==> config.mk <==
export PLATFORM = ihp-sg13g2
export DESIGN_NAME = spi_regbank_peripheral_flat
export DESIGN_NICKNAME = d
export VERILOG_FILES = /design/src/rtl/spi_regbank_peripheral_pkg.sv /design/src/rtl/spi_regbank_peripheral_if.sv /design/src/rtl/spi_regbank_peripheral_sync_edge.sv /design/src/rtl/spi_regbank_peripheral.sv /design/src/flat_wrapper.sv
export SDC_FILE = /design/constraint.sdc
export NUM_CORES = 1
export LEC_CHECK = 0
export BUFFER_PORTS_ARGS = -buffer_cell sg13g2_buf_4
export CORE_ASPECT_RATIO = 1.4
export CORE_MARGIN = 20
export CORE_UTILIZATION = 64
export CTS_BUF_LIST = sg13g2_buf_8
export CTS_CLUSTER_DIAMETER = 50
export DETAILED_ROUTE_END_ITERATION = 12
export PLACE_DENSITY = 0.93
export SYNTH_ARGS = -nofsm -noshare
export SYNTH_HDL_FRONTEND = slang
export SYNTH_SLANG_ARGS = --single-unit
==> constraint.sdc <==
create_clock -name clk -period 2.45 [get_ports clk]
set_input_delay 0 -clock clk [delete_from_list [all_inputs] [get_ports clk]]
set_output_delay 0 -clock clk [all_outputs]
set_load 0.01 [all_outputs]
==> src/rtl/spi_regbank_peripheral_pkg.sv <==
// Shared definitions for the SPI register-bank peripheral: R/W encoding, FSM
// state encoding and default field widths.
package spi_pkg;

   localparam logic RW_WRITE = 1'b1;
   localparam logic RW_READ  = 1'b0;

   localparam int unsigned SPI_DATA_W = 8;
   localparam int unsigned SPI_ADDR_W = 7;

   typedef logic [1:0] spi_state_t;

   localparam spi_state_t ST_IDLE = 2'd0;
   localparam spi_state_t ST_CMD  = 2'd1;
   localparam spi_state_t ST_DATA = 2'd2;

endpackage

==> src/rtl/spi_regbank_peripheral_if.sv <==
// SPI pin bundle between an external controller (master) and the peripheral (slave).
interface spi_regbank_peripheral_if;

   logic nCS_in;
   logic SCLK_in;
   logic COPI_in;
   logic CIPO_out;
   logic CIPO_oe;

   modport master (
      output nCS_in,
      output SCLK_in,
      output COPI_in,
      input  CIPO_out,
      input  CIPO_oe
   );

   modport slave (
      input  nCS_in,
      input  SCLK_in,
      input  COPI_in,
      output CIPO_out,
      output CIPO_oe
   );

endinterface

==> src/rtl/spi_regbank_peripheral_sync_edge.sv <==
// Multi-flop synchronizer for one asynchronous pin, with rise/fall pulses
// derived from the last synchronizer stage.
module spi_sync_edge #(
   parameter int unsigned SYNC_STAGES = 2,
   parameter logic        RST_VAL     = 1'b0
) (
   input  logic clk,
   input  logic rst_n,
   input  logic i_async,
   output logic o_level,
   output logic o_rise,
   output logic o_fall
);

   logic [SYNC_STAGES-1:0] r_sync;
   logic                   r_prev;

   always_ff @(posedge clk or negedge rst_n) begin
      if (!rst_n) begin
         r_sync <= {SYNC_STAGES{RST_VAL}};
         r_prev <= RST_VAL;
      end else begin
         r_sync <= {r_sync[SYNC_STAGES-2:0], i_async};
         r_prev <= r_sync[SYNC_STAGES-1];
      end
   end

   assign o_level = r_sync[SYNC_STAGES-1];
   assign o_rise  = r_sync[SYNC_STAGES-1] & ~r_prev;
   assign o_fall  = ~r_sync[SYNC_STAGES-1] & r_prev;

endmodule

==> src/rtl/spi_regbank_peripheral.sv <==
// SPI mode-0 register bank: burst write/read with address auto-increment,
// read-back on CIPO and a flat register vector for downstream logic.
module spi_regbank_peripheral
   import spi_pkg::*;
#(
   parameter int unsigned NUM_REGS    = 5,
   parameter int unsigned DATA_W      = SPI_DATA_W,
   parameter int unsigned ADDR_W      = SPI_ADDR_W,
   parameter int unsigned SYNC_STAGES = 2
) (
   input  logic                       clk,
   input  logic                       rst_n,
   spi_regbank_peripheral_if.slave    spi,
   output logic [NUM_REGS*DATA_W-1:0] regs_out,
   output logic                       wr_pulse,
   output logic [ADDR_W-1:0]          wr_addr,
   output logic                       frame_err
);

   localparam int unsigned CMD_BITS = ADDR_W + 1;
   localparam int unsigned MAX_BITS = (CMD_BITS > DATA_W) ? CMD_BITS : DATA_W;
   localparam int unsigned CNT_W    = $clog2(MAX_BITS + 1);

   logic w_ncs_lvl, w_ncs_rise, w_ncs_fall;
   logic w_sclk_lvl, w_sclk_rise, w_sclk_fall;
   logic w_copi, w_copi_rise, w_copi_fall;
   logic w_unused;

   spi_sync_edge #(.SYNC_STAGES(SYNC_STAGES), .RST_VAL(1'b1)) u_sync_ncs (
      .clk     (clk),
      .rst_n   (rst_n),
      .i_async (spi.nCS_in),
      .o_level (w_ncs_lvl),
      .o_rise  (w_ncs_rise),
      .o_fall  (w_ncs_fall)
   );

   spi_sync_edge #(.SYNC_STAGES(SYNC_STAGES), .RST_VAL(1'b0)) u_sync_sclk (
      .clk     (clk),
      .rst_n   (rst_n),
      .i_async (spi.SCLK_in),
      .o_level (w_sclk_lvl),
      .o_rise  (w_sclk_rise),
      .o_fall  (w_sclk_fall)
   );

   spi_sync_edge #(.SYNC_STAGES(SYNC_STAGES), .RST_VAL(1'b0)) u_sync_copi (
      .clk     (clk),
      .rst_n   (rst_n),
      .i_async (spi.COPI_in),
      .o_level (w_copi),
      .o_rise  (w_copi_rise),
      .o_fall  (w_copi_fall)
   );

   assign w_unused = ^{w_sclk_lvl, w_copi_rise, w_copi_fall};

   spi_state_t           r_state;
   logic [CNT_W-1:0]     r_bit_cnt;
   logic [ADDR_W-1:0]    r_cmd_shift;
   logic [DATA_W-2:0]    r_rx_shift;
   logic [DATA_W-1:0]    r_tx_shift;
   logic                 r_tx_skip;
   logic [ADDR_W-1:0]    r_addr;
   logic                 r_rw;
   logic                 r_oe;
   logic                 r_wr_pulse;
   logic [ADDR_W-1:0]    r_wr_addr;
   logic                 r_frame_err;
   logic [DATA_W-1:0]    r_regs [NUM_REGS];

   logic [ADDR_W:0]      w_cmd_word;
   logic [DATA_W-1:0]    w_rx_word;
   logic [ADDR_W-1:0]    w_addr_next;
   logic [DATA_W-1:0]    w_rd_cmd;
   logic [DATA_W-1:0]    w_rd_next;
   logic [NUM_REGS-1:0]  w_wr_sel;
   logic                 w_cmd_last;
   logic                 w_word_last;

   assign w_cmd_word  = {r_cmd_shift, w_copi};
   assign w_rx_word   = {r_rx_shift, w_copi};
   assign w_addr_next = r_addr + ADDR_W'(1);
   assign w_cmd_last  = (r_bit_cnt == CNT_W'(CMD_BITS - 1));
   assign w_word_last = (r_bit_cnt == CNT_W'(DATA_W - 1));

   // Out-of-range addresses read as zero and select no register for writes.
   always_comb begin
      w_rd_cmd  = '0;
      w_rd_next = '0;
      w_wr_sel  = '0;
      for (int i = 0; i < NUM_REGS; i++) begin
         if (w_cmd_word[ADDR_W-1:0] == ADDR_W'(i)) w_rd_cmd = r_regs[i];
         if (w_addr_next == ADDR_W'(i))            w_rd_next = r_regs[i];
         if (r_addr == ADDR_W'(i))                 w_wr_sel[i] = 1'b1;
      end
   end

   always_ff @(posedge clk or negedge rst_n) begin
      if (!rst_n) begin
         r_state     <= ST_IDLE;
         r_bit_cnt   <= '0;
         r_cmd_shift <= '0;
         r_rx_shift  <= '0;
         r_tx_shift  <= '0;
         r_tx_skip   <= 1'b0;
         r_addr      <= '0;
         r_rw        <= RW_READ;
         r_oe        <= 1'b0;
         r_wr_pulse  <= 1'b0;
         r_wr_addr   <= '0;
         r_frame_err <= 1'b0;
         for (int i = 0; i < NUM_REGS; i++) r_regs[i] <= '0;
      end else begin
         r_wr_pulse  <= 1'b0;
         r_frame_err <= 1'b0;
         // nCS rise takes priority over any SCLK edge seen in the same clk.
         if (w_ncs_rise) begin
            if (r_state != ST_IDLE && r_bit_cnt != '0) r_frame_err <= 1'b1;
            r_state <= ST_IDLE;
            r_oe    <= 1'b0;
         end else if (w_ncs_fall) begin
            r_state     <= ST_CMD;
            r_bit_cnt   <= '0;
            r_cmd_shift <= '0;
            r_rx_shift  <= '0;
            r_tx_shift  <= '0;
            r_tx_skip   <= 1'b0;
            r_oe        <= 1'b0;
         end else if (!w_ncs_lvl && r_state != ST_IDLE) begin
            if (w_sclk_rise) begin
               if (r_state == ST_CMD) begin
                  if (w_cmd_last) begin
                     r_rw      <= w_cmd_word[ADDR_W];
                     r_addr    <= w_cmd_word[ADDR_W-1:0];
                     r_bit_cnt <= '0;
                     r_state   <= ST_DATA;
                     if (w_cmd_word[ADDR_W] == RW_READ) begin
                        r_oe       <= 1'b1;
                        r_tx_shift <= w_rd_cmd;
                        r_tx_skip  <= 1'b1;
                     end
                  end else begin
                     r_cmd_shift <= w_cmd_word[ADDR_W-1:0];
                     r_bit_cnt   <= r_bit_cnt + CNT_W'(1);
                  end
               end else if (w_word_last) begin
                  r_bit_cnt <= '0;
                  r_addr    <= w_addr_next;
                  if (r_rw == RW_WRITE) begin
                     if (|w_wr_sel) begin
                        r_wr_pulse <= 1'b1;
                        r_wr_addr  <= r_addr;
                     end
                     for (int i = 0; i < NUM_REGS; i++) begin
                        if (w_wr_sel[i]) r_regs[i] <= w_rx_word;
                     end
                  end else begin
                     r_tx_shift <= w_rd_next;
                     r_tx_skip  <= 1'b1;
                  end
               end else begin
                  r_rx_shift <= w_rx_word[DATA_W-2:0];
                  r_bit_cnt  <= r_bit_cnt + CNT_W'(1);
               end
            end else if (w_sclk_fall && r_state == ST_DATA && r_rw == RW_READ) begin
               // The falling edge right after a load keeps the freshly loaded MSB.
               if (r_tx_skip) r_tx_skip <= 1'b0;
               else           r_tx_shift <= {r_tx_shift[DATA_W-2:0], 1'b0};
            end
         end
      end
   end

   for (genvar g = 0; g < NUM_REGS; g++) begin : g_regs_out
      assign regs_out[g*DATA_W +: DATA_W] = r_regs[g];
   end

   assign spi.CIPO_out = r_tx_shift[DATA_W-1];
   assign spi.CIPO_oe  = r_oe;
   assign wr_pulse     = r_wr_pulse;
   assign wr_addr      = r_wr_addr;
   assign frame_err    = r_frame_err;

endmodule

==> src/flat_wrapper.sv <==
// flat-port wrapper written by rule: the top's interface ports become plain ports
module spi_regbank_peripheral_flat import spi_pkg::*;
#(
   parameter int unsigned NUM_REGS    = 5,
   parameter int unsigned DATA_W      = SPI_DATA_W,
   parameter int unsigned ADDR_W      = SPI_ADDR_W,
   parameter int unsigned SYNC_STAGES = 2
)
  (clk, rst_n, regs_out, wr_pulse, wr_addr, frame_err, spi_nCS_in, spi_SCLK_in, spi_COPI_in, spi_CIPO_out, spi_CIPO_oe);
  spi_regbank_peripheral_if spi_i ();
  input  logic clk;
  input  logic rst_n;
  output logic [NUM_REGS*DATA_W-1:0] regs_out;
  output logic wr_pulse;
  output logic [ADDR_W-1:0] wr_addr;
  output logic frame_err;
  input wire logic [$bits(spi_i.nCS_in)-1:0] spi_nCS_in;
  input wire logic [$bits(spi_i.SCLK_in)-1:0] spi_SCLK_in;
  input wire logic [$bits(spi_i.COPI_in)-1:0] spi_COPI_in;
  output wire logic [$bits(spi_i.CIPO_out)-1:0] spi_CIPO_out;
  output wire logic [$bits(spi_i.CIPO_oe)-1:0] spi_CIPO_oe;
  assign spi_i.nCS_in = spi_nCS_in;
  assign spi_i.SCLK_in = spi_SCLK_in;
  assign spi_i.COPI_in = spi_COPI_in;
  assign spi_CIPO_out = spi_i.CIPO_out;
  assign spi_CIPO_oe = spi_i.CIPO_oe;
  spi_regbank_peripheral #(.NUM_REGS(NUM_REGS), .DATA_W(DATA_W), .ADDR_W(ADDR_W), .SYNC_STAGES(SYNC_STAGES)) u_core (.clk(clk), .rst_n(rst_n), .spi(spi_i), .regs_out(regs_out), .wr_pulse(wr_pulse), .wr_addr(wr_addr), .frame_err(frame_err));
endmodule
==> results.py, run 1 <==
metrics = {
    "outcome": {
        "status": "complete, but fails checks",
        "violations": "max-fanout violations",
    },
    "route": {
        "drtIter0Drc": 389,
        "dr.pass1.iters": 5,
        "detail_route.wl_per_cell_um": 33.4,
        "wl_metal3_um": 6550,
        "vias_per_cell": 7.47,
        "wirelength_um": 17800,
        "drcViolationCount": 0,
        "metal2Wirelength_um": 9450,
        "via_count": 3990,
        "antenna_left": 0,
        "route.metal4.wl_um": 1790,
    },
    "setup_path": {
        "cp.arrival_ns": 2.03,
        "required_ns": 2.56,
        "cp_cell_sequence": "nand2b_1 -> nor2_1 -> nand4_1 -> nor2_1 -> buf_1 -> mux2_1",
        "crit_buf_inv": 1,
        "cp_common_cell": "nor2_1",
        "critPathTopFamily": "simple AND/OR/NAND/NOR gates",
        "crit_slowest_cell": "nor2_1",
        "cpPeakStageDelay_ns": 0.49,
        "start_kind": "flip-flop",
        "critical_path_class": "reg -> reg",
        "crit_fanout": 7,
        "critPathCaptureType": "flip-flop",
    },
    "global_route": {
        "antenna_found_initial": 0,
        "grt_remaining_overflow": 0,
        "grt_max_degree": 17,
        "grt_pass1_vias": 3883,
        "grt_first_pass_wirelength_um": 27700,
        "grt_usage_pct": 10.1,
    },
    "logic_synthesis": {
        "synthSimpleGateAreaFrac_pct": 13.1,
        "syn-instance-count": 458,
        "synth_seq_area_share_pct": 53.6,
        "synth_compound_area_share_pct": 11.6,
        "ys_types": 32,
        "synth_mux_area_share_pct": 15.7,
        "synth_comb_area_leader": "multiplexers",
        "ys_warn_count": 1,
        "synth_xor_area_share_pct": 0.501,
        "synth.avg_cell_area_um2": 19.0,
        "syn_area_um2": 8690,
        "ys_ff_latch": 95,
        "syn_nets": 463,
    },
    "die": {
        "dieArea_um2": 24600,
        "n_tap_cell": 0,
        "placeableCoreArea_um2": 13000,
        "die_w_um": 138,
        "start_util_pct": 67.1,
        "io_pins": 56,
        "die_y_um": 178,
        "fp-row-count": 35,
    },
    "timing": {
        "setup_viol": 0,
        "drv_fanout": 1,
        "rsz0062_at_grt": "no",
        "final_max_slew_viol_count": 0,
        "fin_worst_skew_ns": 0.00425,
        "post-route-period-util_pct": 78.4,
        "report.final.hold_viol_count": 0,
        "finalCriticalPeriod_ns": 1.92,
        "tns_ns": 0,
        "max_freq_ghz": 0.520,
        "slew_headroom_pct": 76.3,
        "worstMarginPinSlew_ns": 0.595,
    },
    "pwr": {
        "clkPwrFrac_pct": 27.3,
        "total_power_uw": 3190,
        "p_sw_uw": 484,
        "combPwrFrac_pct": 5.1,
        "power_density_nw_per_um2": 322,
        "p_leak_uw": 0.277,
        "p_sw_share_pct": 15.2,
        "ir_worst_vdd_mv": 3.37,
        "p_int_uw": 2700,
        "p_seq_share_pct": 67.6,
    },
    "min_path": {
        "hold_class": "reg -> reg",
    },
    "cts": {
        "cts_resized": 0,
        "clk_pin_slew_ns": 0.03,
        "cts-root-buf": "buf_8",
        "cts_setup_buffers": 0,
        "ctsHtreeMaxLevel": 4,
        "clk_latency_ns": 0.23,
        "clockBufferDepth": 2,
        "cts_tree": "done",
        "numCtsBuffers": 17,
        "clock_sinks": 95,
    },
    "layout": {
        "final_layout_size_suffix_gt1_share_pct": 15.0,
        "antenna-diode-count": 0,
        "final_common_cell": "dfrbpq_1",
        "fin_nets": 540,
        "final_cell_mix": "dfrbpq_1 (95), mux2_1 (75), buf_4 (55)",
        "area_growth_pct": 13.7,
    },
    "run": {
        "maxCapViolCount": 0,
    },
    "place": {
        "gp_congestion": 0.511,
        "portBuffers": 55,
        "hpwlAfterDp_um": 13400,
    },
}
## cells in the mapped netlist
library cell	count	area (um2)
and4_1	1	14.5
nor2_2	1	10.9
nand2b_1	3	27.2
xor2_1	2	29.0
nand2_2	2	21.8
nand3b_1	1	12.7
dfrbpq_1	95	4650
nor4_1	3	32.7
nor2b_1	3	27.2
nor2_1	20	145
a221oi_1	9	131
mux2_1	75	1360
nand2_1	27	196
buf_2	9	81.6
buf_4	3	43.5
inv_1	22	120
a21o_1	2	25.4
xnor2_1	1	14.5
buf_1	26	189
buf_8	2	47.2
nor3_1	7	63.5
nor4_2	1	21.8
a22oi_1	26	282
a21oi_1	24	218
o21ai_1	39	354
nor3_2	3	49.0
and3_1	8	102
nand3_1	19	172
or4_1	2	29.0
and2_1	16	145
and4_2	1	16.3
nand4_1	5	54.4
## registers in the layout, indices dropped and copies added, names as in the netlist
name and cells:
u_core.wr_pulse 1, u_core.frame_err 1, u_core.r_tx_shift 8, u_core.r_rw 1
u_core.u_sync_copi.r_sync 2, u_core.r_cmd_shift 7, u_core.r_bit_cnt 4, u_core.r_rx_shift 7
u_core.u_sync_ncs.r_prev 1, u_core.r_addr 7, u_core.wr_addr 7, u_core.regs_out 40
u_core.spi.CIPO_oe 1, u_core.u_sync_sclk.r_prev 1, u_core.u_sync_ncs.r_sync 2, u_core.r_tx_skip 1
u_core.u_sync_sclk.r_sync 2, u_core.r_state 2
## area by class of cell
type	count	area, um2
fill	472	3070
timing repair buffer	98	1150
sequential	95	4650
clock buffer	17	401
clock inverter	1	5.44
multi-input combinational	301	3560
inverter	22	120
## logic make-up after synthesis
family / count (synthesis)
mux: 75
simple gates: 123
flops: 95
compound gates: 100
buf+inv: 62
xor+xnor: 3
## routing by layer
layer / vias up / part of all wire, % / global-route usage, %
Metal3: 256 / 37 / 12.8
Metal4: 7 / 10 / 1.23
Metal1: 1865 / - / -
Metal5: - / 0.12 / 0
Metal2: 1862 / 53 / 29.0
## worst paths after layout
kind / slack, ns / depth (start not counted) / from / to
setup reg to reg: 0.53 / 6 / u_core.u_sync_sclk.r_prev / u_core.regs_out[36]
hold reg to reg: 0.19 / 0 / u_core.u_sync_copi.r_sync[0] / u_core.u_sync_copi.r_sync[1]
max in group asynchronous: 1.34 / 5 / rst_n / u_core.r_rx_shift[5]
min in group asynchronous: 0.36 / 2 / rst_n / u_core.regs_out[7]
hold / removal: 0.19 / 0 / u_core.u_sync_copi.r_sync[0] / u_core.u_sync_copi.r_sync[1]
setup / recovery: 0.53 / 6 / u_core.u_sync_sclk.r_prev / u_core.regs_out[36]
## worst reg2reg max path: cells and delay by family (launching register included)
kind	cells	stage delay, ns
AND/OR/NAND/NOR	4	1.23
buffers and inverters	1	0.21
flip-flops	1	0.18
multiplexers	1	0.18
## metrics by stage
stage	worst slack (ns)	std cells	area, um2	utilization, %	hold slack, ns
2_1_floorplan	1.12	458	8690	-	0.0322
6_report	0.528	534	9880	76.3	0.194
3_3_place_gp	0.691	512	9410	72.6	0.0930
3_5_place_dp	0.593	512	9410	72.6	0.0931
4_1_cts	0.582	534	9880	76.3	0.196
5_1_grt	0.407	534	9880	76.3	0.202
## power groups by stage
stage / clock network, uW / registers [uW] / logic (uW)
after floorplan: 0 / 2170 / 97.3
after global placement: 0 / 2170 / 146
after global routing: 926 / 2160 / 176
after CTS: 879 / 2150 / 158
final: 871 / 2150 / 161
after detailed placement: 0 / 2170 / 152
## timing repair
action / in CTS / in global routing
endpoints found under the setup margin: 0 / 0
hold endpoints to repair: 7 / 0
hold buffers: 4 / 0
No activity file was read; power rests on OpenSTA's default activity.
==> inputs of run 2 (changes only) <==
CORE_UTILIZATION = 60   (was 64)
PLACE_DENSITY = 0.88   (was 0.93)
clock period = 1.8 ns   (was 2.45 ns; I/O delays follow)
==> run 2 against run 1 <==
  * The flow still finishes with violations (max-fanout violations)
  * First-iteration DRC count shrank 30%
  * Clock-buffer cell count is the same
  * Die area grew 4.9%
  * Global-route usage shrank 0.68 points
  * Sequential cell count did not move
  * Sequential share of layout area shrank 0.56 points
  * Clock skew up 0.0041 ns
  * Via count down 2.7%
  * Critical path type unchanged
  * Critical endpoint is now u_core.regs_out[37]
  * Largest cell class unchanged
  * Highest routed layer is now Metal4
==> results.py, run 2 (synthesis gave the netlist of run 1 again) <==
metrics = {
    "layout": {
        "final_common_cell": "dfrbpq_1",
        "fin_nets": 554,
        "final_cells": 548,
        "antenna-diode-count": 0,
        "fill_cells": 597,
        "final_cell_mix": "dfrbpq_1 (95), mux2_1 (75), buf_4 (56)",
        "area_growth_pct": 15.1,
        "final_layout_size_suffix_gt1_share_pct": 15.9,
        "largest_reg_flops": 40,
    },
    "timing": {
        "report.final.hold_viol_count": 0,
        "finalCriticalPeriod_ns": 1.58,
        "post-route-period-util_pct": 87.9,
        "slew_headroom_pct": 84.6,
        "finalWorstSetupSlack_ns": 0.219,
        "fin_worst_skew_ns": 0.00837,
        "max_freq_ghz": 0.632,
        "setup_viol": 0,
        "rsz0062_at_grt": "no",
        "final_max_slew_viol_count": 0,
        "drv_fanout": 1,
        "worstMarginPinSlew_ns": 0.387,
        "tns_ns": 0,
    },
    "route": {
        "wl_metal3_um": 6690,
        "metal2Wirelength_um": 9320,
        "dr.pass1.iters": 6,
        "route.metal4.wl_um": 1210,
        "via_count": 3883,
        "wirelength_um": 17200,
        "drcViolationCount": 0,
        "detail_route.wl_per_cell_um": 31.4,
        "antenna_left": 0,
        "vias_per_cell": 7.09,
        "drtIter0Drc": 271,
    },
    "setup_path": {
        "start_kind": "flip-flop",
        "crit_fanout": 8,
        "regToRegSetupSlack_ns": 0.22,
        "critPathCaptureType": "flip-flop",
        "critical_path_class": "reg -> reg",
        "worstSetupStartpoint": "u_core.r_bit_cnt[0]",
        "required_ns": 1.91,
        "cp.arrival_ns": 1.69,
        "regToRegStartpoint": "u_core.r_bit_cnt[0]",
    },
    "cts": {
        "cts_resized": 0,
        "cts-root-buf": "buf_8",
        "clk_pin_slew_ns": 0.03,
        "ctsHtreeMaxLevel": 4,
        "clk_latency_ns": 0.23,
        "numCtsBuffers": 17,
        "cts_tree": "done",
        "clockBufferDepth": 2,
        "clock_sinks": 95,
    },
    "die": {
        "placeableCoreArea_um2": 13800,
        "die_w_um": 142,
        "dieArea_um2": 25800,
        "n_tap_cell": 0,
        "die_y_um": 182,
        "start_util_pct": 63.1,
        "io_pins": 56,
        "fp-row-count": 36,
    },
    "place": {
        "dpl.cell_count": 524,
        "gp_congestion": 0.514,
        "portBuffers": 55,
        "post-place-ws_ns": 0.116,
        "hpwlAfterDp_um": 13200,
    },
    "global_route": {
        "grt_pass1_vias": 3796,
        "antenna_found_initial": 0,
        "grt_first_pass_wirelength_um": 27100,
        "grt_usage_pct": 9.45,
        "grt_remaining_overflow": 0,
        "grt_max_degree": 17,
    },
    "pwr": {
        "ir_worst_vdd_mv": 3.14,
        "p_leak_uw": 0.307,
        "power_density_nw_per_um2": 435,
    },
    "min_path": {
        "worstHoldStart": "u_core.u_sync_ncs.r_sync[0]",
        "hold_class": "reg -> reg",
    },
    "run": {
        "maxCapViolCount": 0,
    },
    "outcome": {
        "violations": "max-fanout violations",
        "status": "complete, but fails checks",
    },
}
==> run 2: changes by cell type in the layout (fill, tap and decap cells not counted) <==
cell	previous run	this run
buf_4	55	56
buf_2	0	6
buf_1	39	46
==> run 2: final cells by class <==
class / instances / area (um2) / area share, %
sequential: 95 / 4650 / 46.5
inverter: 22 / 120 / 1.20
clock buffer: 17 / 401 / 4.01
multi-input combinational: 301 / 3560 / 35.6
clock inverter: 1 / 5.44 / 0.0544
timing repair buffer: 112 / 1270 / 12.7
==> run 2: per-layer routing <==
layer | GRT usage (%) | vias up | share of wire (%)
Metal1 | - | 1890 | -
Metal2 | 26.3 | 1799 | 54
Metal3 | 12.5 | 194 | 39
Metal4 | 0.603 | 0 | 7.0
Metal5 | 0 | - | 0
==> run 2: final timing paths <==
check / to / depth (start not counted)
max reg2reg: u_core.regs_out[37] / 7
min in group asynchronous: u_core.regs_out[19] / 2
min: u_core.u_sync_ncs.r_sync[1] / 0
max in group asynchronous: u_core.r_addr[6] / 5
max: u_core.regs_out[37] / 7
min reg2reg: u_core.u_sync_ncs.r_sync[1] / 0
==> run 2: report_power, final <==
| part | switching [uW] | total, uW | internal, uW |
|---|---|---|---|
| clock | 504 | 1190 | 689 |
| combinational | 136 | 221 | 84.9 |
| sequential | 25.7 | 2930 | 2910 |
| total | 666 | 4350 | 3680 |
==> run 2: worst max-delay path, cell delays in order (launching register included) <==
cell	delay, ns
dfrbpq_1	0.24
nand2_1	0.11
nor3_2	0.15
nand4_1	0.31
buf_1	0.16
nor2_1	0.11
buf_2	0.20
mux2_1	0.19
==> run 2: stage by stage <==
| stage | hold slack, ns | total power [uW] | instance area (um2) | util (%) |
|---|---|---|---|---|
| 3_3_place_gp | 0.0930 | 3160 | 9510 | 69.0 |
| 4_1_cts | 0.196 | 4360 | 9980 | 72.4 |
| 2_1_floorplan | 0.0322 | 3080 | 8690 | - |
| 5_1_grt | 0.205 | 4450 | 10000 | 72.6 |
| 6_report | 0.195 | 4350 | 10000 | 72.6 |
| 3_5_place_dp | 0.0932 | 3170 | 9510 | 69.0 |
==> run 2: what timing repair did <==
item,in CTS,in global routing
hold buffers,4,0
setup endpoints to repair,0,15
endpoints found under the hold margin,6,0
setup buffers,0,2
==> inputs of run 3 (changes only) <==
PLACE_DENSITY = 0.9   (was 0.88)
==> run 3 against run 2 <==
  * The flow still finishes with violations (max-fanout violations)
  * First-iteration DRC count increased by 28%
  * Cell count decreased by 0.18%
  * Die area did not move
  * Critical path depth down 1
  * Combinational power barely moved
  * Clock skew is 0.0023 ns lower
  * Sequential share of layout area increased by 0.076 points
  * Critical path type unchanged
  * Critical endpoint is now u_core.wr_addr[0]
  * Largest power group unchanged
==> results.py, run 3 (synthesis gave the netlist of run 1 again) <==
metrics = {
    "setup_path": {
        "start_kind": "flip-flop",
        "cp.arrival_ns": 1.77,
        "critical_path_class": "reg -> reg",
        "cpPeakStageDelay_ns": 0.34,
        "critPathTopFamily": "simple AND/OR/NAND/NOR gates",
        "critPathCaptureType": "flip-flop",
        "cp_cell_sequence": "nor2b_1 -> nand3b_1 -> nor3_2 -> nand4_1 -> buf_1 -> mux2_1",
        "crit_slowest_cell": "nand3b_1",
        "crit_buf_inv": 1,
        "required_ns": 1.91,
        "crit_fanout": 8,
    },
    "timing": {
        "setup_viol": 0,
        "rsz0062_at_grt": "no",
        "fin_worst_skew_ns": 0.00602,
        "tns_ns": 0,
        "final_max_slew_viol_count": 0,
        "worstMarginPinSlew_ns": 0.398,
        "max_freq_ghz": 0.604,
        "finalWorstSetupSlack_ns": 0.145,
        "report.final.hold_viol_count": 0,
        "drv_fanout": 1,
        "slew_headroom_pct": 84.1,
        "hold_ws_ns": 0.196,
        "finalCriticalPeriod_ns": 1.66,
        "post-route-period-util_pct": 92.0,
    },
    "cts": {
        "clock_sinks": 95,
        "ctsHtreeMaxLevel": 4,
        "cts_tree": "done",
        "cts-root-buf": "buf_8",
        "clk_latency_ns": 0.23,
        "clockBufferDepth": 2,
        "numCtsBuffers": 17,
        "clk_pin_slew_ns": 0.03,
    },
    "place": {
        "post-place-ws_ns": 0.147,
        "place_area_um2": 9510,
        "gp_congestion": 0.522,
        "hpwlAfterDp_um": 13400,
        "portBuffers": 55,
    },
    "die": {
        "placeableCoreArea_um2": 13800,
        "dieArea_um2": 25800,
        "die_y_um": 182,
        "start_util_pct": 63.1,
        "fp-row-count": 36,
        "die_w_um": 142,
        "io_pins": 56,
        "n_tap_cell": 0,
    },
    "global_route": {
        "grt_pass1_vias": 3860,
        "grt_usage_pct": 9.39,
        "antenna_found_initial": 0,
        "grt_remaining_overflow": 0,
        "grt_max_degree": 17,
        "grt_first_pass_wirelength_um": 26900,
    },
    "min_path": {
        "hold_class": "reg -> reg",
    },
    "layout": {
        "final_cell_mix": "dfrbpq_1 (95), mux2_1 (75), buf_4 (55)",
        "final_layout_size_suffix_gt1_share_pct": 15.4,
        "utilization_pct": 72.5,
        "antenna-diode-count": 0,
        "largest_reg_flops": 40,
        "area_growth_pct": 14.9,
        "fin_nets": 553,
        "final_cell_area_um2": 9990,
        "final_common_cell": "dfrbpq_1",
    },
    "pwr": {
        "power_density_nw_per_um2": 434,
        "p_leak_uw": 0.311,
        "ir_worst_vdd_mv": 3.75,
    },
    "route": {
        "via_count": 3965,
        "antenna_left": 0,
        "drtIter0Drc": 346,
        "vias_per_cell": 7.25,
        "dr.pass1.iters": 5,
        "wirelength_um": 17500,
        "drcViolationCount": 0,
        "detail_route.wl_per_cell_um": 31.9,
    },
    "outcome": {
        "status": "complete, but fails checks",
        "violations": "max-fanout violations",
    },
    "run": {
        "maxCapViolCount": 0,
    },
}
## run 3: changes by cell type in the layout (fill, tap and decap cells not counted)
cell	change
buf_1	+3
buf_2	-3
buf_4	-1
nor2_1	-1
nor2_2	+1
## run 3: worst paths after layout
check / start / end / slack [ns] / depth (start not counted)
worst min-delay path: u_core.u_sync_sclk.r_sync[0] / u_core.u_sync_sclk.r_sync[1] / 0.20 / 0
worst max-delay path: u_core.u_sync_sclk.r_sync[1] / u_core.wr_addr[0] / 0.14 / 6
worst max register to register: u_core.u_sync_sclk.r_sync[1] / u_core.wr_addr[0] / 0.14 / 6
worst min register to register: u_core.u_sync_sclk.r_sync[0] / u_core.u_sync_sclk.r_sync[1] / 0.20 / 0
min in group asynchronous: rst_n / u_core.regs_out[28] / 0.35 / 2
max in group asynchronous: rst_n / u_core.r_bit_cnt[0] / 0.87 / 5
## run 3: report_power, final
group          switching, uW  internal (uW)
Clock                    498            689
Combinational            136           83.4
Sequential              24.7           2910
## run 3: cell type report
| class | instances | area [um2] |
|---|---|---|
| clock inverter | 1 | 5.44 |
| inverter | 22 | 120 |
| clock buffer | 17 | 401 |
| fill | 573 | 3800 |
| multi-input combinational | 301 | 3560 |
| timing repair buffer | 111 | 1250 |
| sequential | 95 | 4650 |
## run 3: through the flow
| stage | std cells | power (uW) |
|---|---|---|
| floorplan | 458 | 3080 |
| global placement | 525 | 3160 |
| detailed placement | 525 | 3170 |
| CTS | 547 | 4350 |
| global route | 547 | 4450 |
| finish | 547 | 4340 |
## run 3: layer usage
layer	routed length [um]	up-vias	part of all wire (%)	GRT usage, %
Metal1	-	1887	-	-
Metal3	6800	245	39	12.8
Metal4	1460	13	8.4	0.834
Metal2	9080	1820	52	25.3
Metal5	114	-	0.65	0.0843
## run 3: repair_timing
action,in CTS,in global routing
hold buffers,4,0
resized for setup,0,1
endpoints found under the setup margin,0,8
endpoints found under the hold margin,6,0
setup buffers,0,0
